===== config.mk =====
export PLATFORM = ihp-sg13g2
export DESIGN_NAME = alu_exec_ctrl
export DESIGN_NICKNAME = d
export VERILOG_FILES = /design/src/rtl/alu_exec_ctrl.sv
export SDC_FILE = /design/constraint.sdc
export NUM_CORES = 1
export LEC_CHECK = 0
export BUFFER_PORTS_ARGS = -buffer_cell sg13g2_buf_1
export CORE_MARGIN = 17
export CORE_UTILIZATION = 46
export CTS_CLUSTER_DIAMETER = 60
export CTS_CLUSTER_SIZE = 4
export DETAILED_ROUTE_END_ITERATION = 8
export HOLD_SLACK_MARGIN = 0.1
export PLACE_DENSITY = 0.81
export SLEW_MARGIN = 10
export SYNTH_ARGS = -nofsm -noshare
export SYNTH_HDL_FRONTEND = slang
export SYNTH_SLANG_ARGS = --single-unit
export TNS_END_PERCENT = 50

===== constraint.sdc =====
create_clock -name clk -period 1.1 [get_ports clk]
set_clock_uncertainty 0.1 [all_clocks]
set_input_delay 0.11 -clock clk [delete_from_list [all_inputs] [get_ports clk]]
set_output_delay 0.11 -clock clk [all_outputs]
set_load 0.05 [all_outputs]

===== src/rtl/alu_exec_ctrl.sv =====
// Execute-stage sequencer for an external combinational ALU: fetches operands
// from a small register file, captures the ALU result and flags, then writes them back.
module alu_exec_ctrl #(
  parameter int DATA_W = 8,
  parameter int NREGS  = 4
) (
  input  logic                     clk,
  input  logic                     rst_n,
  input  logic                     instr_valid,
  output logic                     instr_ready,
  input  logic [7:0]               instr,
  input  logic                     wr_en,
  input  logic [$clog2(NREGS)-1:0] wr_addr,
  input  logic [DATA_W-1:0]        wr_data,
  input  logic [$clog2(NREGS)-1:0] rd_addr,
  output logic [DATA_W-1:0]        rd_data,
  output logic [DATA_W-1:0]        alu_a,
  output logic [DATA_W-1:0]        alu_b,
  output logic [1:0]               alu_sel,
  input  logic [DATA_W-1:0]        alu_result,
  input  logic                     alu_carry,
  input  logic                     alu_overflow,
  input  logic                     alu_negative,
  input  logic                     alu_zero,
  output logic                     done,
  output logic                     flag_c,
  output logic                     flag_v,
  output logic                     flag_n,
  output logic                     flag_z
);

  localparam int AW = $clog2(NREGS);

  typedef enum logic [1:0] {IDLE, READ, EXEC, WB} state_t;

  state_t            state, state_nx;
  logic [DATA_W-1:0] regs [NREGS];
  logic [5:0]        instr_q;
  logic [DATA_W-1:0] res_q;
  logic [3:0]        hflags_q;
  logic [1:0]        op_q;
  logic [AW-1:0]     rd_q, rs_q;
  logic              unused_instr_bits;

  assign op_q = instr_q[5:4];
  assign rd_q = instr_q[3:2];
  assign rs_q = instr_q[1:0];
  assign unused_instr_bits = ^instr[1:0];

  assign rd_data = regs[rd_addr];

  always_ff @(posedge clk or negedge rst_n) begin
    if (!rst_n) state <= IDLE;
    else        state <= state_nx;
  end

  always_comb begin
    state_nx    = state;
    instr_ready = 1'b0;
    case (state)
      IDLE: begin
        instr_ready = 1'b1;
        if (instr_valid) state_nx = READ;
      end
      READ:    state_nx = EXEC;
      EXEC:    state_nx = WB;
      WB:      state_nx = IDLE;
      default: state_nx = IDLE;
    endcase
  end

  // Host writes share the IDLE edge with a handshake, so READ sees the new value.
  always_ff @(posedge clk or negedge rst_n) begin
    if (!rst_n) begin
      for (int unsigned i = 0; i < unsigned'(NREGS); i++) regs[i] <= '0;
      instr_q  <= '0;
      alu_a    <= '0;
      alu_b    <= '0;
      alu_sel  <= '0;
      res_q    <= '0;
      hflags_q <= '0;
      done     <= 1'b0;
      flag_c   <= 1'b0;
      flag_v   <= 1'b0;
      flag_n   <= 1'b0;
      flag_z   <= 1'b0;
    end else begin
      done <= 1'b0;
      case (state)
        IDLE: begin
          if (wr_en)       regs[wr_addr] <= wr_data;
          if (instr_valid) instr_q       <= instr[7:2];
        end
        READ: begin
          alu_a   <= regs[rd_q];
          alu_b   <= regs[rs_q];
          alu_sel <= op_q;
        end
        EXEC: begin
          res_q    <= alu_result;
          hflags_q <= {alu_carry, alu_overflow, alu_negative, alu_zero};
        end
        WB: begin
          regs[rd_q] <= res_q;
          {flag_c, flag_v, flag_n, flag_z} <= hflags_q;
          done <= 1'b1;
        end
        default: ;
      endcase
    end
  end

endmodule

# [Yosys cells after proc, flatten, opt, wreduce, memory -nomap -nowiden]
# Index checks and enable logic that the tools add are counted.
[totals] register_bits=75 inputBits=36 output_inout_bits=32 word_cells=58
[op_classes] order_cmp=6 n_eq_ne=5 mux=21 bitwise=4 reduce_logical=6
[ops] operator="$bwmux W32" n=2
[ops] operator="$mux W8" n=8
[ops] operator="$pmux W32 S2" n=1
[ops] operator="$bmux W8 S2" n=3
[ops] operator="$demux W8 S2" n=2
[ops] operator="$mux W32" n=1
[ops] operator="$ge A3 B3 Y1 const B" n=4
[ops] operator="$not A2 Y3" n=4
[ops] operator="$pmux W2 S4" n=1
[ops] operator="$lt A3 B1 Y1 const B" n=2
[ops] operator="$eq A2 B2 Y1 const B" n=2
[ops] operator="$ne A2 B2 Y1 const B" n=2
[ops] operator="$reduce_and A2 Y1" n=2
[ops] operator="$eq A2 B1 Y1 const B" n=1
[ops] operator="$logic_and A1 B1 Y1" n=2
[ops] operator="$logic_not A2 Y1" n=1
[ops] operator="$mux W1" n=2
[ops] operator="$mux W2" n=1
[ops] operator="$reduce_bool A2 Y1" n=1

# [Longest topological paths before layout]
# Gate-level depths: netlist of the first run.
[depth] depth_word=8 mapped_depth=7 depth_no_buf=4

# [Worst setup path after synthesis of the first run]
# No wires, ideal clock.
[synth_timing] path_kind="flip-flop to flip-flop" from="register state[0]" to="register instr_q[1]" t_arrival_ns=1.114 setup_slack_ns=-0.234 stages_incl_launch_ff=5 n_path_buf=1 period_less_slack_ns=1.334 path_cell_list="dfrbpq_1 -> buf_16 -> nor2_1 -> nand2_1 -> mux2_1"
[synth_via] elab_chain_cells=2
[synth_lines] item="start: declaration" line_no="36" source="state_t state, state_nx;"
[synth_lines] item="start signal: assignment" line_no="54" source="else state <= state_nx;"
[synth_lines] item="$logic_not A2 Y1" line_no="89" source="case (state)"
[synth_lines] item="$reduce_and A2 Y1 (no source line)"
[synth_lines] item="end signal: assignment" line_no="92" source="if (instr_valid) instr_q <= instr[7:2];"
[synth_lines] item="end: declaration" line_no="38" source="logic [5:0] instr_q;"
# No other way between the ends.
# A chain may end at the register's enable or synchronous reset.

# [Worst setup path in the final report of the first run]
[layout_timing] from="register regs[5] (netlist bit)" to="output rd_data[5]"
[layout_via] elab_chain_cells=3
[layout_lines] item="start: declaration" line_no="37" source="logic [DATA_W-1:0] regs [NREGS];"
[layout_lines] item="start signal: indexed assignment" line_no="91" source="if (wr_en) regs[wr_addr] <= wr_data;"
[layout_lines] item="start signal: indexed assignment" line_no="104" source="regs[rd_q] <= res_q;"
[layout_lines] item="$bmux W8 S2" line_no="50" source="assign rd_data = regs[rd_addr];"
[layout_lines] item="$mux W8 (not written as such) (2 in a row)" line_no="50"
[layout_lines] item="end: declaration" line_no="16" source="output logic [DATA_W-1:0] rd_data,"
# No other way between the ends. The select of a mux whose other input is x is not followed.

==> results of run 1 <==
[repair_timing]
item	4_1_cts	5_1_grt
gates resized for setup	15	44
pin swaps	1	5
setup buffers	1	9
hold buffers	29	0
hold endpoints to repair	58	0
endpoints found under the setup margin	61	59
[cell usage in the layout, fill, tap and decap left out, types with 9 or more instances in the layout]
cell	synthesis	final
a22oi_1	32	32
mux4_1	24	24
nand2b_1	11	11
o21ai_1	32	32
mux2_1	40	40
dfrbpq_2	0	30
inv_1	28	33
buf_1	3	81
buf_8	4	31
dlygate4sd3_1	0	29
buf_4	2	9
buf_2	6	12
dfrbpq_1	75	45
[final cells by class]
cell class	count	area [sq um]	area share
multi-input cells	157	2627	0.3050
clock buffers	17	391.9	0.04550
inverters	28	152.4	0.01770
clock inverters	5	27.22	0.003160
flip-flops and latches	75	3729	0.4329
repair buffers	146	1686	0.1957
[metal layers]
metal,part of all wire,wire length [microns],global-route usage,vias up
Metal5,0,0,0,-
Metal4,0.026,346,0.0003799,0
Metal3,0.42,5576,0.1125,77
Metal2,0.56,7411,0.2009,1282
Metal1,-,-,-,1418
[through the flow]
stage	util	instances	hold WS, ns	setup TNS (ns)	setup WS (ns)
after floorplan	-	277	0.1070	0	0.001100
after global placement	0.5299	368	0.1965	-0.7398	-0.04733
after detailed placement	0.5299	368	0.1990	-3.208	-0.09489
after CTS	0.5975	420	0.1132	-0.0005659	-0.0005659
after global routing	0.6101	428	0.1046	-0.1939	-0.03857
final	0.6101	428	0.1178	0	0.01573
[sequential cells by signal, summed over array words and instances, names as in the netlist]
| register | cells |
|---|---|
| regs | 32 |
| alu_a | 8 |
| alu_b | 8 |
| res_q | 8 |
| instr_q | 6 |
| hflags_q | 4 |
| alu_sel | 2 |
| state | 2 |
| done | 1 |
| flag_c | 1 |
| flag_n | 1 |
| flag_v | 1 |
| flag_z | 1 |
[cell families (layout without fill, tap and decap cells)]
group                  after synthesis  after routing  share of synthesized area
flip-flops                          75             75                     0.5459
AO/OA/AOI/OAI                       64             64                    0.09472
multiplexers                        64             64                     0.2437
buffers and inverters               45            196                    0.06578
AND/OR/NAND/NOR                     29             29                    0.04987
[where the power goes]
group / total [mW] / switching [mW] / internal [mW]
logic: 5.05 / 2.42 / 2.64
registers: 6.44 / 0.735 / 5.70
clock network: 1.82 / 0.708 / 1.11
total: 13.3 / 3.86 / 9.45
[worst reg2reg max path, stage by stage, from the launching register on]
cell and delay [ns]:
dfrbpq_2 0.21, buf_4 0.10, nor4_2 0.19, buf_4 0.19, a22oi_1 0.08, o21ai_1 0.07
[how the worst max path moves through the flow]
stage / cells past startpoint / slack [ns] / end
after floorplan: 7 / 0.001 / regs[16]$_DFFE_PN0P_
after global placement: 3 / -0.05 / alu_b[0]$_DFFE_PN0P_
after detailed placement: 3 / -0.09 / alu_b[5]$_DFFE_PN0P_
after CTS: 3 / -0.0006 / instr_ready
after global routing: 2 / -0.04 / rd_data[0]
final: 2 / 0.02 / rd_data[5]
==> key figures, run 1 <==
Floorplan
  – IO Pins: 68
  – Core area: 14120 sq um
  – Site Rows: 31
  – Well Taps: 0
  – Die W: 155.0 microns
  – DIE HEIGHT: 155.0 microns
  – Initial Util: 0.4768
  – Die area: 24020 sq um

Critical path
  – Critical R2R Launch: state[1]$_DFFE_PN0P_
  – Slowest stage delay, CP: 0.23 ns
  – Worst path slowest cell: mux4_1
  – CP Max Fanout: 4
  – Cell count of the worst reg-to-reg path: 5
  – Worst path cell trace: mux4_1, buf_8
  – Top delay family on crit path: multiplexers
  – FF-to-FF End: regs[23]$_DFFE_PN0P_
  – Setup crit start: regs[5]$_DFFE_PN0P_
  – Critical path endpoint category: primary output
  – Reg2reg setup slack: 0.03 ns
  – Critical path class: register to primary output
  – Buf/Inv on CP: 1
  – Worst Path Required: 0.89 ns
  – WP data arrival: 0.87 ns
  – Startpoint types: register

CTS
  – Worst-Skew Late Latency: 0.34 ns
  – Clock Sinks: 75
  – Clock Tree Root: buf_4
  – CTS H-Tree Depth: 4
  – Num CTS Buffers: 17
  – Clk buf depth: 2
  – TritonCTS clock tree: built
  – CTS clk-pin slew, worst paths: 0.03 ns

Timing
  – Max transition margin: 0.8919
  – Fmax: 922.3 MHz
  – Final setup viols: 0
  – Final hold vios: 0
  – Min cycle time layout: 1.084 ns
  – Setup repair after global routing missed its margin: yes
  – Max-slew violations: 0
  – Slew @ Worst Pin: 0.2710 ns
  – Final period utilization: 0.9857
  – Max-fanout violation count: 1

Power
  – Power per cell area: 1545 nW/um^2
  – Pwr Total: 13.31 mW
  – LEAKAGE: 420.1 nW
  – VDD IR max: 21200 uV

Layout
  – Fill count: 665
  – Finished layout cell area: 8613 sq um
  – Share of post-route cells with drive strength above 1: 0.2266
  – Diode count: 0
  – Area delta synth->final: 27.95%
  – Final nets: 461

Placement
  – Detailed Place HPWL: 9714 microns
  – Final GP Congestion: 0.5163
  – Placed cell area: 7481 sq um
  – Buffers on Ports: 65

Logic synthesis
  – Dominant cell type by area after synthesis: dfrbpq_1
  – Syn Nets: 313
  – Top cells by area, synth: dfrbpq_1, mux4_1, mux2_1, a22oi_1, o21ai_1
  – Post-synth top cells: dfrbpq_1, mux2_1, a22oi_1, o21ai_1, inv_1
  – Count leader, synth: dfrbpq_1
  – Post-synth cell types: 19
  – Cell area after synthesis: 6731 sq um
  – Yosys top cell area share: 0.5459
  – Top_reg_cell synth: dfrbpq_1
  – Syn. warnings: 1
  – Cells after Synth: 277
  – Register area share after synthesis: 0.5459
  – Avg Inst Size Synth: 24.30 sq um
  – Seq cells post-synth: 75

Detailed routing
  – Residual DRC: 0
  – Vias per inst: 6.488
  – DR WL/cell: 31.16 microns
  – First-pass detailed-route iteration total: 4
  – DRT iter0 DRCs: 267
  – Via count: 2777
  – Post-DRT Antenna Nets: 0
  – Routed WL: 13340 microns

Hold path
  – Hold_sp: wr_en
  – Hold Crit Depth: 6
  – Hold WC Path Type: input port to register
  – Hold Path Sink: regs[26]$_DFFE_PN0P_

Global routing
  – Grt ovf: 0
  – Vias in the first global route: 2934
  – Largest net degree at the start of global routing: 17
  – Total GRT Usage: 0.07592
  – Antenna violations before repair: 0
  – First-pass GRT wire length: 20200 microns

Status
  – Status: finished, violations left
  – Failing checks: max-fanout violations

Flow run
  – Max_cap viols: 0
Power figures use the tool's default switching activity.
==> run 2: changes to the inputs <==
--- a/config.mk
+++ b/config.mk
@@ -8,2 +8,3 @@
 export BUFFER_PORTS_ARGS = -buffer_cell sg13g2_buf_1
+export CAP_MARGIN = 10
 export CORE_MARGIN = 17
--- a/constraint.sdc
+++ b/constraint.sdc
@@ -4,2 +4,2 @@
 set_output_delay 0.11 -clock clk [all_outputs]
-set_load 0.05 [all_outputs]
+set_load 0.005 [all_outputs]
==> key figures, run 2 (same netlist as run 1, synthesis figures left out) <==
Layout
  – Diode count: 0 (unchanged)
  – Most frequent cells in the layout: buf_1, dfrbpq_1, mux2_1, inv_1 (unchanged)
  – Final nets: 453 (was 461)
  – Max reg flops: 32 (unchanged)
  – Final Core Density: 0.5878 (was 0.6101)
  – Non-Filler Instances: 420 (was 428)
  – Most flop-heavy register: regs (unchanged)
  – Share of post-route cells with drive strength above 1: 0.1357 (was 0.2266)
  – Area delta synth->final: 23.29% (was 27.95%)
  – Commonest non-fill, non-tap cell in the layout: buf_1 (unchanged)

Critical path
  – Cell count of the worst reg-to-reg path: 5 (unchanged)
  – Top delay family on crit path: buffers and inverters (was multiplexers)
  – Buf/Inv on CP: 3 (was 1)
  – Worst path slowest cell: dlygate4sd3_1 (was mux4_1)
  – Critical R2R Launch: state[1]$_DFFE_PN0P_ (unchanged)
  – Critical path class: input port to register (was register to primary output)
  – WP data arrival: 1.17 ns (was 0.87 ns)
  – Worst path cell trace: dlygate4sd3_1, buf_1, nand2b_1, nor4_2, buf_4, a22oi_1, o21ai_1 (was mux4_1, buf_8)
  – Critical path endpoint category: register (was primary output)
  – Reg2reg setup slack: 0.04 ns (was 0.03 ns)
  – Worst Path Required: 1.20 ns (was 0.89 ns)
  – CP Max Fanout: 8 (was 4)
  – Startpoint types: input port (was register)
  – FF-to-FF End: regs[26]$_DFFE_PN0P_ (was regs[23]$_DFFE_PN0P_)
  – Slowest stage delay, CP: 0.37 ns (was 0.23 ns)

Power
  – Clock share of power: 0.154 (was 0.137)
  – Internal power: 8.956 mW (was 9.449 mW)
  – VDD IR max: 27320 uV (was 21200 uV)
  – Switching power: 2.784 mW (was 3.861 mW)
  – Pwr Total: 11.74 mW (was 13.31 mW)
  – Reg power frac: 0.540 (was 0.484)
  – Sw Ratio: 0.2371 (was 0.2901)
  – Power per cell area: 1415 nW/um^2 (was 1545 nW/um^2)
  – LEAKAGE: 432.5 nW (was 420.1 nW)
  – Logic pwr share: 0.306 (was 0.380)

Detailed routing
  – Via count: 2688 (was 2777)
  – Residual DRC: 0 (unchanged)
  – Routed WL: 12670 microns (was 13340 microns)
  – DRT iter0 DRCs: 191 (was 267)
  – Vias per inst: 6.400 (was 6.488)
  – DR WL/cell: 30.17 microns (was 31.16 microns)
  – Post-DRT Antenna Nets: 0 (unchanged)
  – First-pass detailed-route iteration total: 4 (unchanged)

Floorplan
  – Well Taps: 0 (unchanged)
  – Die W: 155.0 microns (unchanged)
  – Site Rows: 31 (unchanged)
  – Core area: 14120 sq um (unchanged)
  – Die area: 24020 sq um (unchanged)
  – Initial Util: 0.4768 (unchanged)
  – IO Pins: 68 (unchanged)
  – DIE HEIGHT: 155.0 microns (unchanged)

CTS
  – Clock Sinks: 75 (unchanged)
  – CTS clk-pin slew, worst paths: 0.03 ns (about the same)
  – CTS H-Tree Depth: 4 (unchanged)
  – Num CTS Buffers: 17 (unchanged)
  – Worst-Skew Late Latency: 0.34 ns (about the same)
  – TritonCTS clock tree: built (unchanged)
  – Postcts setup bufs: 0 (was 1)
  – Clock Tree Root: buf_4 (unchanged)
  – Clk buf depth: 2 (unchanged)

Global routing
  – Largest net degree at the start of global routing: 17 (unchanged)
  – Antenna violations before repair: 0 (unchanged)
  – Total GRT Usage: 0.07372 (was 0.07592)
  – First-pass GRT wire length: 19320 microns (was 20200 microns)
  – Grt ovf: 0 (unchanged)
  – Vias in the first global route: 2740 (was 2934)

Timing
  – Fmax: 938.2 MHz (was 922.3 MHz)
  – Max-fanout violation count: 1 (unchanged)
  – Max-slew violations: 0 (unchanged)
  – Final period utilization: 0.9690 (was 0.9857)
  – Final hold vios: 0 (unchanged)
  – Setup repair after global routing missed its margin: yes (unchanged)
  – Min cycle time layout: 1.066 ns (was 1.084 ns)
  – Max transition margin: 0.8905 (was 0.8919)
  – Slew @ Worst Pin: 0.2746 ns (was 0.2710 ns)
  – Final setup viols: 0 (unchanged)
  – Setup ws final: 0.03410 ns (was 0.01573 ns)

Placement
  – Buffers on Ports: 65 (unchanged)
  – DP Worst Slack: -0.01906 ns (was -0.09489 ns)
  – Detailed Place HPWL: 9384 microns (was 9714 microns)
  – Final GP Congestion: 0.4966 (was 0.5163)
  – Placed cells: 367 (was 368)

Hold path
  – Hold_sp: state[0]$_DFFE_PN0P_ (was wr_en)
  – Hold Path Sink: state[0]$_DFFE_PN0P_ (was regs[26]$_DFFE_PN0P_)
  – Hold Crit Depth: 1 (was 6)
  – Hold WC Path Type: register to register (was input port to register)

Flow run
  – Max_cap viols: 0 (unchanged)

Status
  – Failing checks: max-fanout violations (unchanged)
  – Status: finished, violations left (unchanged)
## run 2: changes by cell type in the layout (fill, tap and decap cells not counted), moves of 2 or more
cell | previous run | this run
dfrbpq_1 | 45 | 71
dfrbpq_2 | 30 | 4
buf_8 | 31 | 19
buf_1 | 81 | 84
buf_2 | 12 | 10
buf_4 | 9 | 11
dlygate4sd3_1 | 29 | 31
## run 2: power by group through the flow
stage	combinational [mW]	sequential (mW)	clock (mW)
2_1_floorplan	2.78	6.13	0
3_3_place_gp	3.40	6.28	0
3_5_place_dp	3.49	6.37	0
4_1_cts	3.58	6.34	1.84
5_1_grt	3.90	6.48	1.95
6_report	3.59	6.34	1.81
## run 2: worst max-delay path by stage
stage	end	start	slack (ns)	depth (start not counted)
6_report	regs[26]$_DFFE_PN0P_	wr_addr[1]	0.03	7
5_1_grt	instr_ready	state[1]$_DFFE_PN0P_	-0.02	3
4_1_cts	regs[20]$_DFFE_PN0P_	state[0]$_DFFE_PN0P_	0.003	5
3_5_place_dp	regs[15]$_DFFE_PN0P_	state[1]$_DFFE_PN0P_	-0.02	5
3_3_place_gp	regs[11]$_DFFE_PN0P_	state[0]$_DFFE_PN0P_	0.02	5
2_1_floorplan	regs[16]$_DFFE_PN0P_	state[1]$_DFFE_PN0P_	0.002	7
## run 2: layout make-up
class | count | area, sq um
fillers | 681 | 5819
repair buffers | 138 | 1422
flip-flops and latches | 75 | 3681
clock buffers | 17 | 391.9
clock inverters | 5 | 27.22
inverters | 28 | 152.4
multi-input cells | 157 | 2624
## run 2: layer usage
layer   GRT usage  vias to the layer above  routed length (microns)
Metal4   0.002849                        0                      751
Metal1          -                     1400                        -
Metal5          0                        -                        0
Metal3     0.1062                      104                     5232
Metal2     0.1966                     1184                     6688
## run 2: repair_timing
action,4_1_cts,5_1_grt
pin swaps,0,0
endpoints found under the setup margin,16,50
resized for setup,4,16
hold buffers,31,0
endpoints found under the hold margin,59,0
cloned,0,0
## run 2: through the flow
step                hold WS (ns)  TNS (ns)  area, sq um
finish                    0.1907         0         8299
global placement          0.1980         0         7317
CTS                       0.2035         0         8250
detailed placement        0.1991  -0.08350         7317
floorplan                 0.1070         0         6731
global route              0.1991  -0.07033         8299
==> run 3: changes to the inputs <==
--- a/constraint.sdc
+++ b/constraint.sdc
@@ -4,2 +4,2 @@
 set_output_delay 0.11 -clock clk [all_outputs]
-set_load 0.005 [all_outputs]
+set_load 0.02 [all_outputs]
==> key figures, run 3 (same netlist as run 1, synthesis figures left out) <==
Status
  – Status: finished, violations left (unchanged)
  – Failing checks: max-fanout violations (unchanged)

Hold path
  – Hold Path Sink: state[0]$_DFFE_PN0P_ (unchanged)
  – Hold WC Path Type: register to register (unchanged)
  – Hold Crit Depth: 1 (unchanged)
  – Hold_sp: state[0]$_DFFE_PN0P_ (unchanged)

Floorplan
  – Die W: 155.0 microns (unchanged)
  – Core area: 14120 sq um (unchanged)
  – Well Taps: 0 (unchanged)
  – Site Rows: 31 (unchanged)
  – Initial Util: 0.4768 (unchanged)
  – DIE HEIGHT: 155.0 microns (unchanged)
  – IO Pins: 68 (unchanged)
  – Die area: 24020 sq um (unchanged)

Layout
  – Area delta synth->final: 24.80% (was 23.29%)
  – Commonest non-fill, non-tap cell in the layout: buf_1 (unchanged)
  – Most flop-heavy register: regs (unchanged)
  – Finished layout cell area: 8401 sq um (was 8299 sq um)
  – Diode count: 0 (unchanged)
  – Most frequent cells in the layout: buf_1, dfrbpq_1, mux2_1, inv_1 (unchanged)
  – Final nets: 457 (was 453)
  – Final Core Density: 0.5950 (was 0.5878)
  – Max reg flops: 32 (unchanged)
  – Share of post-route cells with drive strength above 1: 0.1910 (was 0.1357)

Detailed routing
  – Routed WL: 12790 microns (was 12670 microns)
  – First-pass detailed-route iteration total: 4 (unchanged)
  – Vias per inst: 6.425 (was 6.400)
  – Residual DRC: 0 (unchanged)
  – Via count: 2724 (was 2688)
  – DRT iter0 DRCs: 201 (was 191)
  – DR WL/cell: 30.15 microns (was 30.17 microns)
  – Post-DRT Antenna Nets: 0 (unchanged)

Critical path
  – Worst Path Required: 1.20 ns (about the same)
  – Reg2reg setup slack: 0.06 ns (was 0.04 ns)
  – Startpoint types: input port (unchanged)
  – Critical path class: input port to register (unchanged)
  – WP data arrival: 1.16 ns (was 1.17 ns)
  – Critical path endpoint category: register (unchanged)
  – Critical R2R Launch: instr_q[2]$_DFFE_PN0P_ (was state[1]$_DFFE_PN0P_)
  – Cell count of the worst reg-to-reg path: 3 (was 5)
  – CP Max Fanout: 8 (unchanged)
  – FF-to-FF End: alu_a[4]$_DFFE_PN0P_ (was regs[26]$_DFFE_PN0P_)

CTS
  – CTS H-Tree Depth: 4 (unchanged)
  – Clock Tree Root: buf_4 (unchanged)
  – Clk buf depth: 2 (unchanged)
  – Clock Sinks: 75 (unchanged)
  – Worst-Skew Late Latency: 0.33 ns (was 0.34 ns)
  – CTS clk-pin slew, worst paths: 0.03 ns (about the same)
  – Num CTS Buffers: 17 (unchanged)
  – TritonCTS clock tree: built (unchanged)

Timing
  – Max-slew violations: 0 (unchanged)
  – Min cycle time layout: 1.054 ns (was 1.066 ns)
  – Minimum hold slack: 0.1980 ns (was 0.1907 ns)
  – Final period utilization: 0.9586 (was 0.9690)
  – Setup repair after global routing missed its margin: yes (unchanged)
  – Final setup viols: 0 (unchanged)
  – Max transition margin: 0.8966 (was 0.8905)
  – Final hold vios: 0 (unchanged)
  – Max-fanout violation count: 1 (unchanged)
  – Fmax: 948.4 MHz (was 938.2 MHz)
  – Slew @ Worst Pin: 0.2594 ns (was 0.2746 ns)
  – Setup TNS: 0 ns (unchanged)

Placement
  – Final GP Congestion: 0.4966 (unchanged)
  – Placed cell area: 7317 sq um (unchanged)
  – Detailed Place HPWL: 9384 microns (unchanged)
  – Buffers on Ports: 65 (unchanged)

Global routing
  – Largest net degree at the start of global routing: 17 (unchanged)
  – Vias in the first global route: 2746 (was 2740)
  – First-pass GRT wire length: 19350 microns (was 19320 microns)
  – Antenna violations before repair: 0 (unchanged)
  – Grt ovf: 0 (unchanged)
  – Total GRT Usage: 0.07380 (was 0.07372)

Power
  – VDD IR max: 26610 uV (was 27320 uV)
  – LEAKAGE: 429.3 nW (was 432.5 nW)
  – Power per cell area: 1458 nW/um^2 (was 1415 nW/um^2)

Flow run
  – Max_cap viols: 0 (unchanged)
[run 3: cell count changes in the layout (fill, tap and decap cells not counted), sizes merged]
cell	before	now
buf	124	128
[run 3: how the worst max path moves through the flow]
| stage | start | endpoint | slack, ns | cells after the start |
|---|---|---|---|---|
| after floorplan | state[1]$_DFFE_PN0P_ | regs[16]$_DFFE_PN0P_ | 0.002 | 7 |
| after global placement | state[0]$_DFFE_PN0P_ | regs[11]$_DFFE_PN0P_ | 0.02 | 5 |
| after detailed placement | state[1]$_DFFE_PN0P_ | regs[15]$_DFFE_PN0P_ | -0.02 | 5 |
| after CTS | state[0]$_DFFE_PN0P_ | regs[20]$_DFFE_PN0P_ | 0.003 | 5 |
| after global routing | regs[3]$_DFFE_PN0P_ | rd_data[3] | -0.02 | 2 |
| final | wr_addr[1] | regs[26]$_DFFE_PN0P_ | 0.05 | 7 |
[run 3: through the flow]
step / power [mW] / instances / setup WS, ns
after floorplan: 9.216 / 277 / 0.001927
after global placement: 9.997 / 367 / 0.01991
after detailed placement: 10.17 / 367 / -0.01906
after CTS: 12.07 / 420 / 0.002530
after global routing: 12.83 / 424 / -0.01593
final: 12.24 / 424 / 0.04558
[run 3: worst max-delay path: stages]
cell	delay, ns
dlygate4sd3_1	0.37
buf_1	0.08
nand2b_1	0.14
nor4_2	0.15
buf_4	0.17
a22oi_1	0.09
o21ai_1	0.05
[run 3: where the power goes]
group          internal, mW  switching (mW)  total (mW)
Clock                  1.11           0.693        1.80
Sequential             5.67           0.726        6.39
Combinational          2.34            1.71        4.05
Total                  9.12            3.13        12.2
[run 3: routing by layer]
| metal | routed length [microns] | vias to the layer above | track usage |
|---|---|---|---|
| Metal1 | - | 1406 | - |
| Metal2 | 6722 | 1200 | 0.1966 |
| Metal3 | 5244 | 113 | 0.1065 |
| Metal4 | 756 | 5 | 0.002849 |
| Metal5 | 63 | - | 0 |
[run 3: area by class of cell]
type	instances	area [sq um]
clock buffers	17	391.9
clock inverters	5	27.22
fillers	674	5717
inverters	28	152.4
multi-input cells	157	2624
flip-flops and latches	75	3709
repair buffers	142	1497
[run 3: timing repair]
item                       4_1_cts  5_1_grt
setup endpoints to repair       17       57
setup buffers                    0        4
gates resized for setup          5       41
hold buffers                    31        0
hold endpoints to repair        59        0
